## config.mk

```make
export PLATFORM = asap7
export DESIGN_NAME = mem_lsu
export DESIGN_NICKNAME = d
export VERILOG_FILES = /design/src/rtl/mem_lsu.sv
export SDC_FILE = /design/constraint.sdc
export NUM_CORES = 1
export LEC_CHECK = 0
export BUFFER_PORTS_ARGS = -buffer_cell BUFx2_ASAP7_75t_R
export CELL_PAD_IN_SITES_DETAIL_PLACEMENT = 0
export CELL_PAD_IN_SITES_GLOBAL_PLACEMENT = 1
export CORE_AREA = 1.5 1.5 17.5 17.7
export CORNER = TC
export CTS_CLUSTER_DIAMETER = 30
export DETAILED_ROUTE_END_ITERATION = 6
export DIE_AREA = 0 0 19 19.2
export HOLD_SLACK_MARGIN = 15.0
export PLACE_DENSITY_LB_ADDON = 0.1
export SLEW_MARGIN = 20
export SYNTH_ARGS = -nofsm -noshare
export SYNTH_HDL_FRONTEND = slang
export SYNTH_SLANG_ARGS = --single-unit
```

## constraint.sdc

```tcl
# times in ps, capacitances in fF
create_clock -name clk -period 280 [get_ports clk]
set_input_delay 14 -clock clk [delete_from_list [all_inputs] [get_ports clk]]
set_output_delay 14 -clock clk [all_outputs]
set_load 10 [all_outputs]
```

## src/rtl/mem_lsu.sv

```systemverilog
// MEM-stage load/store unit: runs one data-memory transaction per load/store,
// holds the pipeline until it completes, and formats load data for MEM/WB.
module mem_lsu #(
    parameter int ADDR_W      = 32,
    parameter int DATA_W      = 32,
    parameter int TIMEOUT_CYC = 16
) (
    input  logic              clk,
    input  logic              rst,
    input  logic              MEM_MemRead,
    input  logic              MEM_MemWrite,
    input  logic [2:0]        MEM_funct3,
    input  logic [ADDR_W-1:0] MEM_alu_out,
    input  logic [DATA_W-1:0] MEM_rs2_data,
    input  logic              pipe_adv,
    output logic              dm_req,
    output logic              dm_we,
    output logic [3:0]        dm_be,
    output logic [ADDR_W-1:0] dm_addr,
    output logic [DATA_W-1:0] dm_wdata,
    input  logic              dm_ready,
    input  logic              dm_rvalid,
    input  logic [DATA_W-1:0] dm_rdata,
    output logic [DATA_W-1:0] MEM_mem_data,
    output logic              lsu_stall,
    output logic              misalign,
    output logic              bus_err
);

    typedef enum logic [1:0] {
        S_IDLE,
        S_REQ,
        S_RDATA,
        S_DONE
    } state_t;

    localparam int CNT_W = (TIMEOUT_CYC > 1) ? $clog2(TIMEOUT_CYC) : 1;
    localparam logic [CNT_W-1:0] CNT_LAST = CNT_W'(TIMEOUT_CYC - 1);

    state_t            r_state;
    logic [CNT_W-1:0]  r_cnt;
    logic              r_dm_req;
    logic              r_dm_we;
    logic [3:0]        r_dm_be;
    logic [ADDR_W-1:0] r_dm_addr;
    logic [DATA_W-1:0] r_dm_wdata;
    logic [DATA_W-1:0] r_mem_data;
    logic              r_misalign;
    logic              r_bus_err;
    logic [1:0]        r_lo;
    logic [2:0]        r_f3;

    logic              w_op;
    logic              w_misalign;
    logic              w_cnt_last;
    logic [1:0]        w_lo;
    logic [3:0]        w_be;
    logic [DATA_W-1:0] w_wdata;
    logic [7:0]        w_byte;
    logic [15:0]       w_half;
    logic [DATA_W-1:0] w_load_data;

    assign w_op       = MEM_MemRead | MEM_MemWrite;
    assign w_lo       = MEM_alu_out[1:0];
    assign w_cnt_last = (r_cnt == CNT_LAST);
    // funct3[1:0]: 00 byte, 01 half, 1x word
    assign w_misalign = ((MEM_funct3[1:0] == 2'b01) && w_lo[0]) ||
                        (MEM_funct3[1] && (w_lo != 2'b00));

    always_comb begin
        w_be    = 4'b1111;
        w_wdata = MEM_rs2_data;
        if (!MEM_MemRead) begin
            case (MEM_funct3[1:0])
                2'b00: begin
                    w_be    = 4'b0001 << w_lo;
                    w_wdata = {4{MEM_rs2_data[7:0]}};
                end
                2'b01: begin
                    w_be    = MEM_alu_out[1] ? 4'b1100 : 4'b0011;
                    w_wdata = {2{MEM_rs2_data[15:0]}};
                end
                default: begin
                    w_be    = 4'b1111;
                    w_wdata = MEM_rs2_data;
                end
            endcase
        end
    end

    always_comb begin
        case (r_lo)
            2'd0:    w_byte = dm_rdata[7:0];
            2'd1:    w_byte = dm_rdata[15:8];
            2'd2:    w_byte = dm_rdata[23:16];
            default: w_byte = dm_rdata[31:24];
        endcase
        w_half = r_lo[1] ? dm_rdata[31:16] : dm_rdata[15:0];
        case (r_f3)
            3'b000:  w_load_data = {{24{w_byte[7]}}, w_byte};
            3'b100:  w_load_data = {24'b0, w_byte};
            3'b001:  w_load_data = {{16{w_half[15]}}, w_half};
            3'b101:  w_load_data = {16'b0, w_half};
            default: w_load_data = dm_rdata;
        endcase
    end

    // A read's ready is not completion, so the timeout still wins on the last count.
    always_ff @(posedge clk) begin
        if (!rst) begin
            r_state    <= S_IDLE;
            r_cnt      <= '0;
            r_dm_req   <= 1'b0;
            r_dm_we    <= 1'b0;
            r_dm_be    <= '0;
            r_dm_addr  <= '0;
            r_dm_wdata <= '0;
            r_mem_data <= '0;
            r_misalign <= 1'b0;
            r_bus_err  <= 1'b0;
            r_lo       <= '0;
            r_f3       <= '0;
        end else begin
            r_misalign <= 1'b0;
            r_bus_err  <= 1'b0;
            case (r_state)
                S_IDLE: begin
                    if (w_op) begin
                        if (w_misalign) begin
                            r_state    <= S_DONE;
                            r_misalign <= 1'b1;
                            r_mem_data <= '0;
                        end else begin
                            r_state    <= S_REQ;
                            r_cnt      <= '0;
                            r_dm_req   <= 1'b1;
                            r_dm_we    <= !MEM_MemRead;
                            r_dm_be    <= w_be;
                            r_dm_addr  <= {MEM_alu_out[ADDR_W-1:2], 2'b00};
                            r_dm_wdata <= w_wdata;
                            r_lo       <= w_lo;
                            r_f3       <= MEM_funct3;
                        end
                    end
                end
                S_REQ: begin
                    if (dm_ready && r_dm_we) begin
                        r_dm_req <= 1'b0;
                        r_state  <= S_DONE;
                    end else if (w_cnt_last) begin
                        r_dm_req   <= 1'b0;
                        r_state    <= S_DONE;
                        r_bus_err  <= 1'b1;
                        r_mem_data <= '0;
                    end else begin
                        r_cnt <= r_cnt + CNT_W'(1);
                        if (dm_ready) begin
                            r_dm_req <= 1'b0;
                            r_state  <= S_RDATA;
                        end
                    end
                end
                S_RDATA: begin
                    if (dm_rvalid) begin
                        r_mem_data <= w_load_data;
                        r_state    <= S_DONE;
                    end else if (w_cnt_last) begin
                        r_state    <= S_DONE;
                        r_bus_err  <= 1'b1;
                        r_mem_data <= '0;
                    end else begin
                        r_cnt <= r_cnt + CNT_W'(1);
                    end
                end
                S_DONE: begin
                    if (pipe_adv) begin
                        r_state <= S_IDLE;
                    end
                end
                default: r_state <= S_IDLE;
            endcase
        end
    end

    assign dm_req       = r_dm_req;
    assign dm_we        = r_dm_we;
    assign dm_be        = r_dm_be;
    assign dm_addr      = r_dm_addr;
    assign dm_wdata     = r_dm_wdata;
    assign MEM_mem_data = r_mem_data;
    assign misalign     = r_misalign;
    assign bus_err      = r_bus_err;
    assign lsu_stall    = w_op && (r_state != S_DONE);

endmodule
```

==> flow_metrics.env, run 1 <==
export IMPL_cpMostUsedCell="BUFx6f"
export IMPL_hold_ws_ps=18.0
export IMPL_total_power_uw=1940
export IMPL_cts_root_buf="BUFx4"
export IMPL_clock_latency_ps=82
export IMPL_grt_total_usage_pct=9.00
export IMPL_preCtsSetupSlack_ps=14.9
export IMPL_cp_data_arrival_time_ps=347
export IMPL_slowest_stage="DFFHQNx1"
export IMPL_die_width_um=19
export IMPL_routed_wl_m4_um=259
export IMPL_worst_path_largest_cell_delay_ps=67
export IMPL_final_instance_count_excl_fill=1396
export IMPL_highest_layer="M5"
export IMPL_wl_m2_mm=1.08
export IMPL_die_h_um=19.2
export IMPL_grt_setup_unrepaired="yes"
export IMPL_nets=1371
export IMPL_pin_count=211
export IMPL_numCtsBuffers=17
export IMPL_clock_path_buffers=2
export IMPL_finalCritPeriodShare_pct=99.0
export IMPL_seq_area_frac_synth_pct=35.6
export IMPL_syn_cell_area_um2=92.6
export IMPL_syn_area_per_cell_um2=0.120
export IMPL_worstSetupEndpointType="flip-flop"
export IMPL_num_antenna_cells=0
export IMPL_synth_comb_area_leader="compound AO/OA/AOI/OAI gates"
export IMPL_start_util_pct=36.4
export IMPL_start_kind="flip-flop"
export IMPL_synthXorXnorAreaFrac_pct=0.173
export IMPL_critPathKind="reg -> reg"
export IMPL_drt_total_wl_mm=2.85
export IMPL_powerDensity_nw_per_um2=14200
export IMPL_skew_ps=4.34
export IMPL_die_area_um2=365
export IMPL_synth_adder_area_share_pct=0
export IMPL_fillerInstances=1428
export IMPL_drive_gt1_share_pct=62.0
export IMPL_critical_path_max_fanout=34
export IMPL_layout_commonest_cell="BUFx2"
export IMPL_hold_violations=0
export IMPL_critPathRequiredTime_ps=350
export IMPL_min_path_type="in -> reg"
export IMPL_overflow=0
export IMPL_p_leak_uw=0.134
export IMPL_setup_ws_ps=2.72
export IMPL_slew_headroom_pct=69.6
export IMPL_final_cell_mix="496 x BUFx2, 136 x INVx1, 113 x DFFHQNx1, 75 x OA211x2, 58 x AO21x1"
export IMPL_cts_tree="built"
export IMPL_finalSetupViolCount=0
export IMPL_clk_pin_slew_worst_paths_ps=15
export IMPL_peakVddDrop_mv=4.74
export IMPL_grt_pass1_vias=8456
export IMPL_grt_max_degree=56
export IMPL_gp_congestion=0.562
export IMPL_grt_pass1_wl_mm=4.29
export IMPL_ys_seq_elements=113
export IMPL_wl_m3_mm=1.35
export IMPL_viasPerCell=6.48
export IMPL_dr_pass1_iters=4
export IMPL_wl_per_cell_um=2.04
export IMPL_synth_simple_area_share_pct=18.1
export IMPL_syn_inst=770
export IMPL_slew_violations=0
export IMPL_worstPathCellList="AND2x4, AND4x1, BUFx6f, BUFx6f, OA211x2"
export IMPL_dpl_cell_count=1075
export IMPL_htree_levels=4
export IMPL_vias=9042
export IMPL_post_route_drc_count=0
export IMPL_max_cap_violations=0
export IMPL_synth_compound_area_share_pct=34.4
export IMPL_dp_hpwl_mm=2.02
export IMPL_tightest_slew_ps=97.4
export IMPL_drt_iter0_markers=203
export IMPL_coreArea_um2=255
export IMPL_synth_warning_count=1
export IMPL_ys_types=38
export IMPL_period_needed_ps=277
export IMPL_clkSinkCount=113
export IMPL_syn_to_final_growth_pct=48.3
export IMPL_drtAntennaViolNets=0
export IMPL_setup_tns_ps=0
export IMPL_std_cell_rows=59
export IMPL_outcome="completed"
export IMPL_io_buffers=208
export IMPL_max_clock_freq_ghz=3.61
-- registers in the layout (all words and copies together), names as in the netlist --
register	flops
dm_addr	30
dm_req	1
dm_we	1
r_f3	3
misalign	1
MEM_mem_data	32
dm_be	4
bus_err	1
dm_wdata	32
r_cnt	4
r_state	2
r_lo	2
-- synth_stat cells (all sizes together) --
library cell	instances	area (um^2)
AO33	15	2.19
OA211	75	8.75
XOR2	1	0.160
AO21	68	6.09
AO31	1	0.233
INV	138	6.04
NAND3	2	0.452
AO221	7	1.02
TIELO	1	0.0437
AOI211	5	0.875
NAND2	25	2.19
AND5	2	0.233
AND4	5	0.510
AO211	2	0.467
AOI22	3	0.437
NOR2	19	1.66
AO32	1	0.117
OA22	3	0.437
AND2	45	3.99
OAI21	22	2.57
OR4	3	0.306
OA31	9	1.97
AND3	13	1.17
OR2	23	2.01
OAI22	3	0.437
OR3	49	4.29
OA21	36	3.67
DFFHQN	113	33.0
AOI21	22	2.57
BUF	59	4.80
-- final timing paths --
kind                                      start  slack (ps)         endpoint  cells past startpoint
worst min-delay path             MEM_alu_out[0]          18          r_lo[0]                      5
worst max-delay path                 r_state[0]           3      dm_addr[20]                      5
worst min register to register  MEM_mem_data[8]          66  MEM_mem_data[8]                      2
worst max register to register       r_state[0]           3      dm_addr[20]                      5
-- area by class of cell --
class                           count  area, um^2  area share (%)
Clock buffer                       20        4.13            3.00
Clock inverter                     12        1.56            1.14
Inverter                          138        6.07            4.42
Multi-Input combinational cell    459        48.8            35.5
Sequential cell                   113        33.0            24.0
Tap cell                          118        3.44            2.51
Tie cell                            2      0.0875          0.0637
Timing Repair Buffer              534        40.3            29.3
-- power breakdown --
group	internal, uW	total [uW]	switching [uW]
combinational	313	775	461
sequential	572	598	25.7
clock	330	571	242
-- repair_timing --
item | in CTS | in global routing
hold endpoints to repair | 109 | 48
setup endpoints to repair | 0 | 1
setup buffers | 0 | 1
hold buffers | 223 | 65
gates resized for setup | 0 | 2
-- through the flow --
stage                     cell area, um^2  utilization (%)
after detailed placement              110             43.4
after global placement                110             43.4
final                                 137             53.9
after CTS                             132             52.0
after global routing                  137             53.9
after floorplan                      92.7                -
-- routing by layer --
layer	track usage (%)	up-vias
M7	0	-
M1	-	3630
M2	19.5	4738
M3	17.6	528
M5	3.33	0
M6	0	0
M4	3.62	146
-- worst max-delay path: cells and delay by family, from the launching register on --
family | cells | cell delay [ps]
flip-flops | 1 | 67
AND/OR/NAND/NOR | 2 | 70
buffers and inverters | 2 | 66
AO/OA/AOI/OAI | 1 | 37
-- logic make-up after synthesis --
family          Yosys count
compound gates          272
xor+xnor                  1
buf+inv                 197
flops                   113
other cells               1
simple gates            186
(Power assumes the default switching activity.)
==> run 2, diff against run 1 <==
ABC_AREA = 1   (was unset)
CORE_AREA = 1.5 1.5 17.7 17.9   (was 1.5 1.5 17.5 17.7)
DIE_AREA = 0 0 19.2 19.4   (was 0 0 19 19.2)
==> run 2 against run 1 <==
Worst setup slack improved by 9.1 ps. Sequential power grew 15%. First-iteration DRC count shrank 51%.
==> flow_metrics.env, run 2 <==
export IMPL_syn_area_per_cell_um2=0.116
export IMPL_critPathKind="reg -> reg"
export IMPL_synth_ff_type="DFFHQNx1"
export IMPL_ys_types=27
export IMPL_coreArea_um2=262
export IMPL_grt_setup_unrepaired="no"
export IMPL_num_antenna_cells=0
export IMPL_hold_violations=0
export IMPL_min_path_type="in -> reg"
export IMPL_synth_area_leaders="DFFHQNx1 35%, OA21x2 13%, OAI21x1 10%, INVx1 7.3%, AOI21x1 7.1%"
export IMPL_seq_area_frac_synth_pct=34.6
export IMPL_io_buffers=208
export IMPL_syn_to_final_growth_pct=52.9
export IMPL_postSynth_asyncResetShare_pct=0
export IMPL_fin_util_pct=55.7
export IMPL_period_needed_ps=268
export IMPL_powerDensity_nw_per_um2=18400
export IMPL_final_cell_mix="561 x BUFx2, 157 x INVx1, 126 x OA21x2, 113 x DFFHQNx1, 84 x OAI21x1"
export IMPL_pin_count=211
export IMPL_cp_data_arrival_time_ps=337
export IMPL_drt_total_wl_mm=2.84
export IMPL_grt_total_usage_pct=8.82
export IMPL_finalSetupViolCount=0
export IMPL_gp_congestion=0.565
export IMPL_syn_cell_area_um2=95.3
export IMPL_finalCritPeriodShare_pct=95.8
export IMPL_viasPerCell=6.05
export IMPL_ff2ff_setup_slack_ps=12
export IMPL_die_h_um=19.4
export IMPL_m3_usage_pct=17.2
export IMPL_slew_violations=0
export IMPL_synth_top_cell_area_share_pct=34.6
export IMPL_m4_usage_pct=3.78
export IMPL_critPathRequiredTime_ps=349
export IMPL_ys_seq_elements=113
export IMPL_clkSinkCount=113
export IMPL_p_leak_uw=0.139
export IMPL_htree_levels=4
export IMPL_drt_iter0_markers=100
export IMPL_clock_latency_ps=82
export IMPL_die_area_um2=372
export IMPL_grt_pass1_wl_mm=4.29
export IMPL_peakVddDrop_mv=5.63
export IMPL_tightest_slew_ps=122
export IMPL_yosysMostFrequentCell="INVx1"
export IMPL_vias=9223
export IMPL_skew_ps=5.72
export IMPL_setup_tns_ps=0
export IMPL_clk_pin_slew_worst_paths_ps=15
export IMPL_ys_top_cells_by_count="158 x INVx1, 126 x OA21x2, 113 x DFFHQNx1"
export IMPL_yosysTopAreaCell="DFFHQNx1"
export IMPL_drtAntennaViolNets=0
export IMPL_dr_pass1_iters=3
export IMPL_critical_path_max_fanout=18
export IMPL_post_route_drc_count=0
export IMPL_clock_path_buffers=2
export IMPL_gr_usage_m2_pct=19.3
export IMPL_slew_headroom_pct=62.0
export IMPL_start_kind="flip-flop"
export IMPL_grt_max_degree=68
export IMPL_grt_pass1_vias=8457
export IMPL_nets=1497
export IMPL_overflow=0
export IMPL_syn_inst=824
export IMPL_max_cap_violations=0
export IMPL_drive_gt1_share_pct=57.5
export IMPL_die_width_um=19.2
export IMPL_layout_commonest_cell="BUFx2"
export IMPL_cts_tree="built"
export IMPL_cts_root_buf="BUFx4"
export IMPL_worstSetupEndpointType="flip-flop"
export IMPL_grt_busiest_layer="M2"
export IMPL_dp_hpwl_mm=1.94
export IMPL_outcome="completed"
export IMPL_numCtsBuffers=17
export IMPL_wl_per_cell_um=1.86
export IMPL_start_util_pct=36.4
export IMPL_synth_warning_count=1
export IMPL_std_cell_rows=60
export IMPL_max_clock_freq_ghz=3.73
run 2: cell count changes after synthesis, moves of 9 or more:
| cell | change |
|---|---|
| OA21x2 | +90 |
| AOI21x1 | +36 |
| NOR2x1 | +23 |
| NAND2x1 | +18 |
| OA31x2 | -9 |
| AO33x2 | -15 |
| OAI21x1 | +62 |
| AO21x1 | +12 |
| OR2x2 | -23 |
| INVx1 | +20 |
| BUFx2 | -15 |
| OR3x1 | -47 |
| AO21x2 | -10 |
| OA211x2 | -74 |
run 2: worst paths after layout:
kind                       from  cells past startpoint          end
setup / recovery     r_state[1]                      7  dm_addr[23]
hold / removal    MEM_funct3[0]                      5      r_f3[0]
setup reg to reg     r_state[1]                      7  dm_addr[23]
hold reg to reg     dm_wdata[1]                      1  dm_wdata[1]
run 2: critical path, cell delays in order (launching register included):
cell	delay, ps
DFFHQNx1	57
AND2x2	35
OAI21x1	17
NOR2x2	21
INVx3	29
BUFx3	42
OA21x2	30
BUFx2	18
run 2: metrics by stage:
step / setup WS (ps) / hold WS, ps / total power, uW / area (um^2) / instances
after floorplan: 4.98 / 20.9 / 1710 / 95.4 / 825
after global placement: 16.5 / 41.3 / 1920 / 113 / 1136
after detailed placement: 14.3 / 41.5 / 1920 / 113 / 1136
after CTS: 7.57 / -22.4 / 2660 / 137 / 1404
after global routing: 1.14 / 15.6 / 2770 / 146 / 1524
final: 11.9 / 14.9 / 2680 / 146 / 1524
run 2: kinds of logic (layout without fill, tap and decap cells):
family                    after synthesis  count (layout)  synth area share (%)
AOI/OAI and AO/OA                     349             349                  38.9
buffers and inverters                 213             792                  12.1
and+or+nand+nor                       146             146                  14.1
DFF                                   113             113                  34.6
xor gates and xnor gates                2               2                 0.337
other                                   1               2                0.0459
run 2: repair_timing:
| action | CTS | global route |
|---|---|---|
| hold buffers | 236 | 117 |
| setup buffers | 0 | 3 |
| endpoints found under the setup margin | 0 | 2 |
| endpoints found under the hold margin | 112 | 84 |
| gates resized for setup | 0 | 1 |
run 2: routing by layer:
layer / vias up / wire [um]
M1: 3781 / -
M2: 4833 / 1090
M3: 485 / 1340
M4: 124 / 286
M5: 0 / 123
M6: 0 / 0
M7: - / 0
run 2: area by class of cell:
| cell class | count | area (um^2) |
|---|---|---|
| sequential | 113 | 33.0 |
| clock buffer | 22 | 5.09 |
| inverter | 162 | 7.17 |
| fill | 1523 | 116 |
| timing repair buffer | 598 | 44.9 |
| tie | 2 | 0.0875 |
| tap | 120 | 3.50 |
| multi-input combinational | 497 | 50.9 |
| clock inverter | 10 | 1.18 |
run 2: report_power, final:
group	internal, uW	switching (uW)	leakage (uW)
clock network	406	243	0.00898
logic	502	843	0.105
registers	647	43.1	0.0252
total	1550	1130	0.139
==> run 3, diff against run 2 <==
BUFFER_PORTS_ARGS = -buffer_cell BUFx4_ASAP7_75t_R   (was -buffer_cell BUFx2_ASAP7_75t_R)
CTS_BUF_LIST = BUFx4_ASAP7_75t_R BUFx8_ASAP7_75t_R   (was unset)
RECOVER_POWER = 50   (was unset)
==> run 3 against run 2 <==
The flow now finishes with violations (setup timing). Worst setup slack worse by 21 ps. Critical path depth stayed put. Power is 5.4% lower. First-iteration DRC count is 37% lower. Final area is 0.50% lower. Die area stayed put. Worst hold slack better by 3.2 ps. Sequential share of layout area is 0.11 points higher. Combinational power is 4% higher. Final cell count is 4.7% lower. Clock power is 29% lower. Sequential cell count stayed put. Critical endpoint is now r_lo[0]. Largest power group unchanged.
==> flow_metrics.env, run 3 (synthesis gave the netlist of run 2 again) <==
export IMPL_slew_violations=0
export IMPL_multiInputGateArea_um2=50.9
export IMPL_critical_path_max_fanout=56
export IMPL_overflow=0
export IMPL_finalSetupViolCount=4
export IMPL_min_path_type="in -> reg"
export IMPL_skew_ps=4.49
export IMPL_peakVddDrop_mv=7.38
export IMPL_grt_max_degree=68
export IMPL_fin_util_pct=55.4
export IMPL_std_cell_rows=60
export IMPL_syn_to_final_growth_pct=52.2
export IMPL_grt_setup_unrepaired="yes"
export IMPL_worstSetupEndpointType="flip-flop"
export IMPL_drt_iter0_markers=63
export IMPL_cp_data_arrival_time_ps=353
export IMPL_final_instance_count_excl_fill=1453
export IMPL_finalCritPeriodShare_pct=103
export IMPL_outcome="complete, but fails checks"
export IMPL_io_buffers=208
export IMPL_powerDensity_nw_per_um2=17500
export IMPL_grt_pass1_vias=8413
export IMPL_start_util_pct=36.4
export IMPL_layout_commonest_cell="BUFx2"
export IMPL_clk_pin_slew_worst_paths_ps=17
export IMPL_tightest_slew_ps=131
export IMPL_numCtsBuffers=17
export IMPL_cts_root_buf="BUFx4"
export IMPL_htree_levels=4
export IMPL_setup_ws_ps=-9.36
export IMPL_regArea_um2=33.0
export IMPL_drive_gt1_share_pct=55.3
export IMPL_vias=8831
export IMPL_dp_hpwl_mm=1.95
export IMPL_grt_total_usage_pct=8.89
export IMPL_clock_path_buffers=2
export IMPL_max_clock_freq_ghz=3.46
export IMPL_clkSinkCount=113
export IMPL_pin_count=211
export IMPL_critPathKind="reg -> reg"
export IMPL_period_needed_ps=289
export IMPL_num_antenna_cells=0
export IMPL_max_cap_violations=0
export IMPL_start_kind="flip-flop"
export IMPL_clock_latency_ps=77
export IMPL_die_width_um=19.2
export IMPL_cts_tree="built"
export IMPL_drt_total_wl_mm=2.81
export IMPL_drtAntennaViolNets=0
export IMPL_gp_congestion=0.578
export IMPL_dr_pass1_iters=4
export IMPL_dpl_cell_count=1136
export IMPL_viasPerCell=6.08
export IMPL_coreArea_um2=262
export IMPL_die_area_um2=372
export IMPL_wl_per_cell_um=1.93
export IMPL_critPathRequiredTime_ps=344
export IMPL_die_h_um=19.4
export IMPL_p_leak_uw=0.144
export IMPL_hold_violations=0
export IMPL_post_route_drc_count=0
export IMPL_violations="setup timing"
export IMPL_slew_headroom_pct=58.9
export IMPL_nets=1426
export IMPL_final_cell_mix="279 x BUFx2, 209 x BUFx4, 157 x INVx1, 126 x OA21x2, 113 x DFFHQNx1"
export IMPL_grt_pass1_wl_mm=4.31
export IMPL_fillerInstances=1468
==> run 3: cell types whose count changed in the layout (fill, tap and decap cells not counted), moves of 2 or more <==
cell	previous run	this run
BUFx10	18	1
BUFx6f	13	8
BUFx24	3	0
BUFx4	1	209
BUFx3	24	29
BUFx2	561	279
BUFx8	0	16
INVx4	0	3
INVx2	4	6
==> run 3: power breakdown <==
group	internal, uW	leakage [uW]	total (uW)	switching (uW)
Sequential	645	0.0252	689	43.1
Clock	226	0.00554	460	235
Combinational	554	0.114	1390	835
==> run 3: layer usage <==
metal  wire length [um]  global-route usage [%]  part of all wire, %  up-vias
M7                    0                       0                    0        -
M2                 1100                    19.7                   39     4636
M3                 1310                    17.2                   47      439
M6                    0                       0                    0        0
M4                  282                    3.97                   10      117
M1                    -                       -                    -     3639
M5                  118                    2.69                  4.2        0
==> run 3: worst paths after layout <==
kind / start / endpoint / slack (ps) / depth (start not counted)
min: dm_rdata[3] / MEM_mem_data[3] / 18 / 6
max reg2reg: r_state[1] / r_lo[0] / -9 / 7
max: r_state[1] / r_lo[0] / -9 / 7
min reg2reg: dm_wdata[0] / dm_wdata[0] / 53 / 1
==> run 3: area by class of cell <==
cell class | count | share of cell area [%]
inverter | 162 | 4.95
clock buffer | 17 | 2.00
sequential | 113 | 22.7
multi-input combinational | 497 | 35.1
tie | 2 | 0.0603
timing repair buffer | 527 | 31.7
tap | 120 | 2.41
clock inverter | 15 | 1.08
==> run 3: critical path, cell delays in order (launching register included) <==
cell and delay [ps]:
DFFHQNx1 61, AND2x4 28, OAI21x1 20, NOR2x2 19
BUFx16f 26, OA21x2 42, OA21x2 21, BUFx2 17
==> run 3: per-stage QoR <==
| step | hold WS [ps] | cell area [um^2] | TNS [ps] | total power (uW) | setup WS (ps) |
|---|---|---|---|---|---|
| after global routing | 15.3 | 145 | -128 | 2620 | -20.6 |
| after detailed placement | 48.9 | 119 | 0 | 1980 | 14.2 |
| final | 18.1 | 145 | -22.5 | 2540 | -9.36 |
| after floorplan | 20.9 | 95.4 | 0 | 1710 | 4.98 |
| after global placement | 48.8 | 119 | 0 | 1980 | 15.4 |
| after CTS | -2.38 | 141 | 0 | 2520 | 5.14 |
==> run 3: what timing repair did <==
action / CTS / global route
setup buffers: 0 / 6
gates resized for setup: 0 / 5
hold buffers: 236 / 43
hold endpoints to repair: 111 / 43
endpoints found under the setup margin: 0 / 45
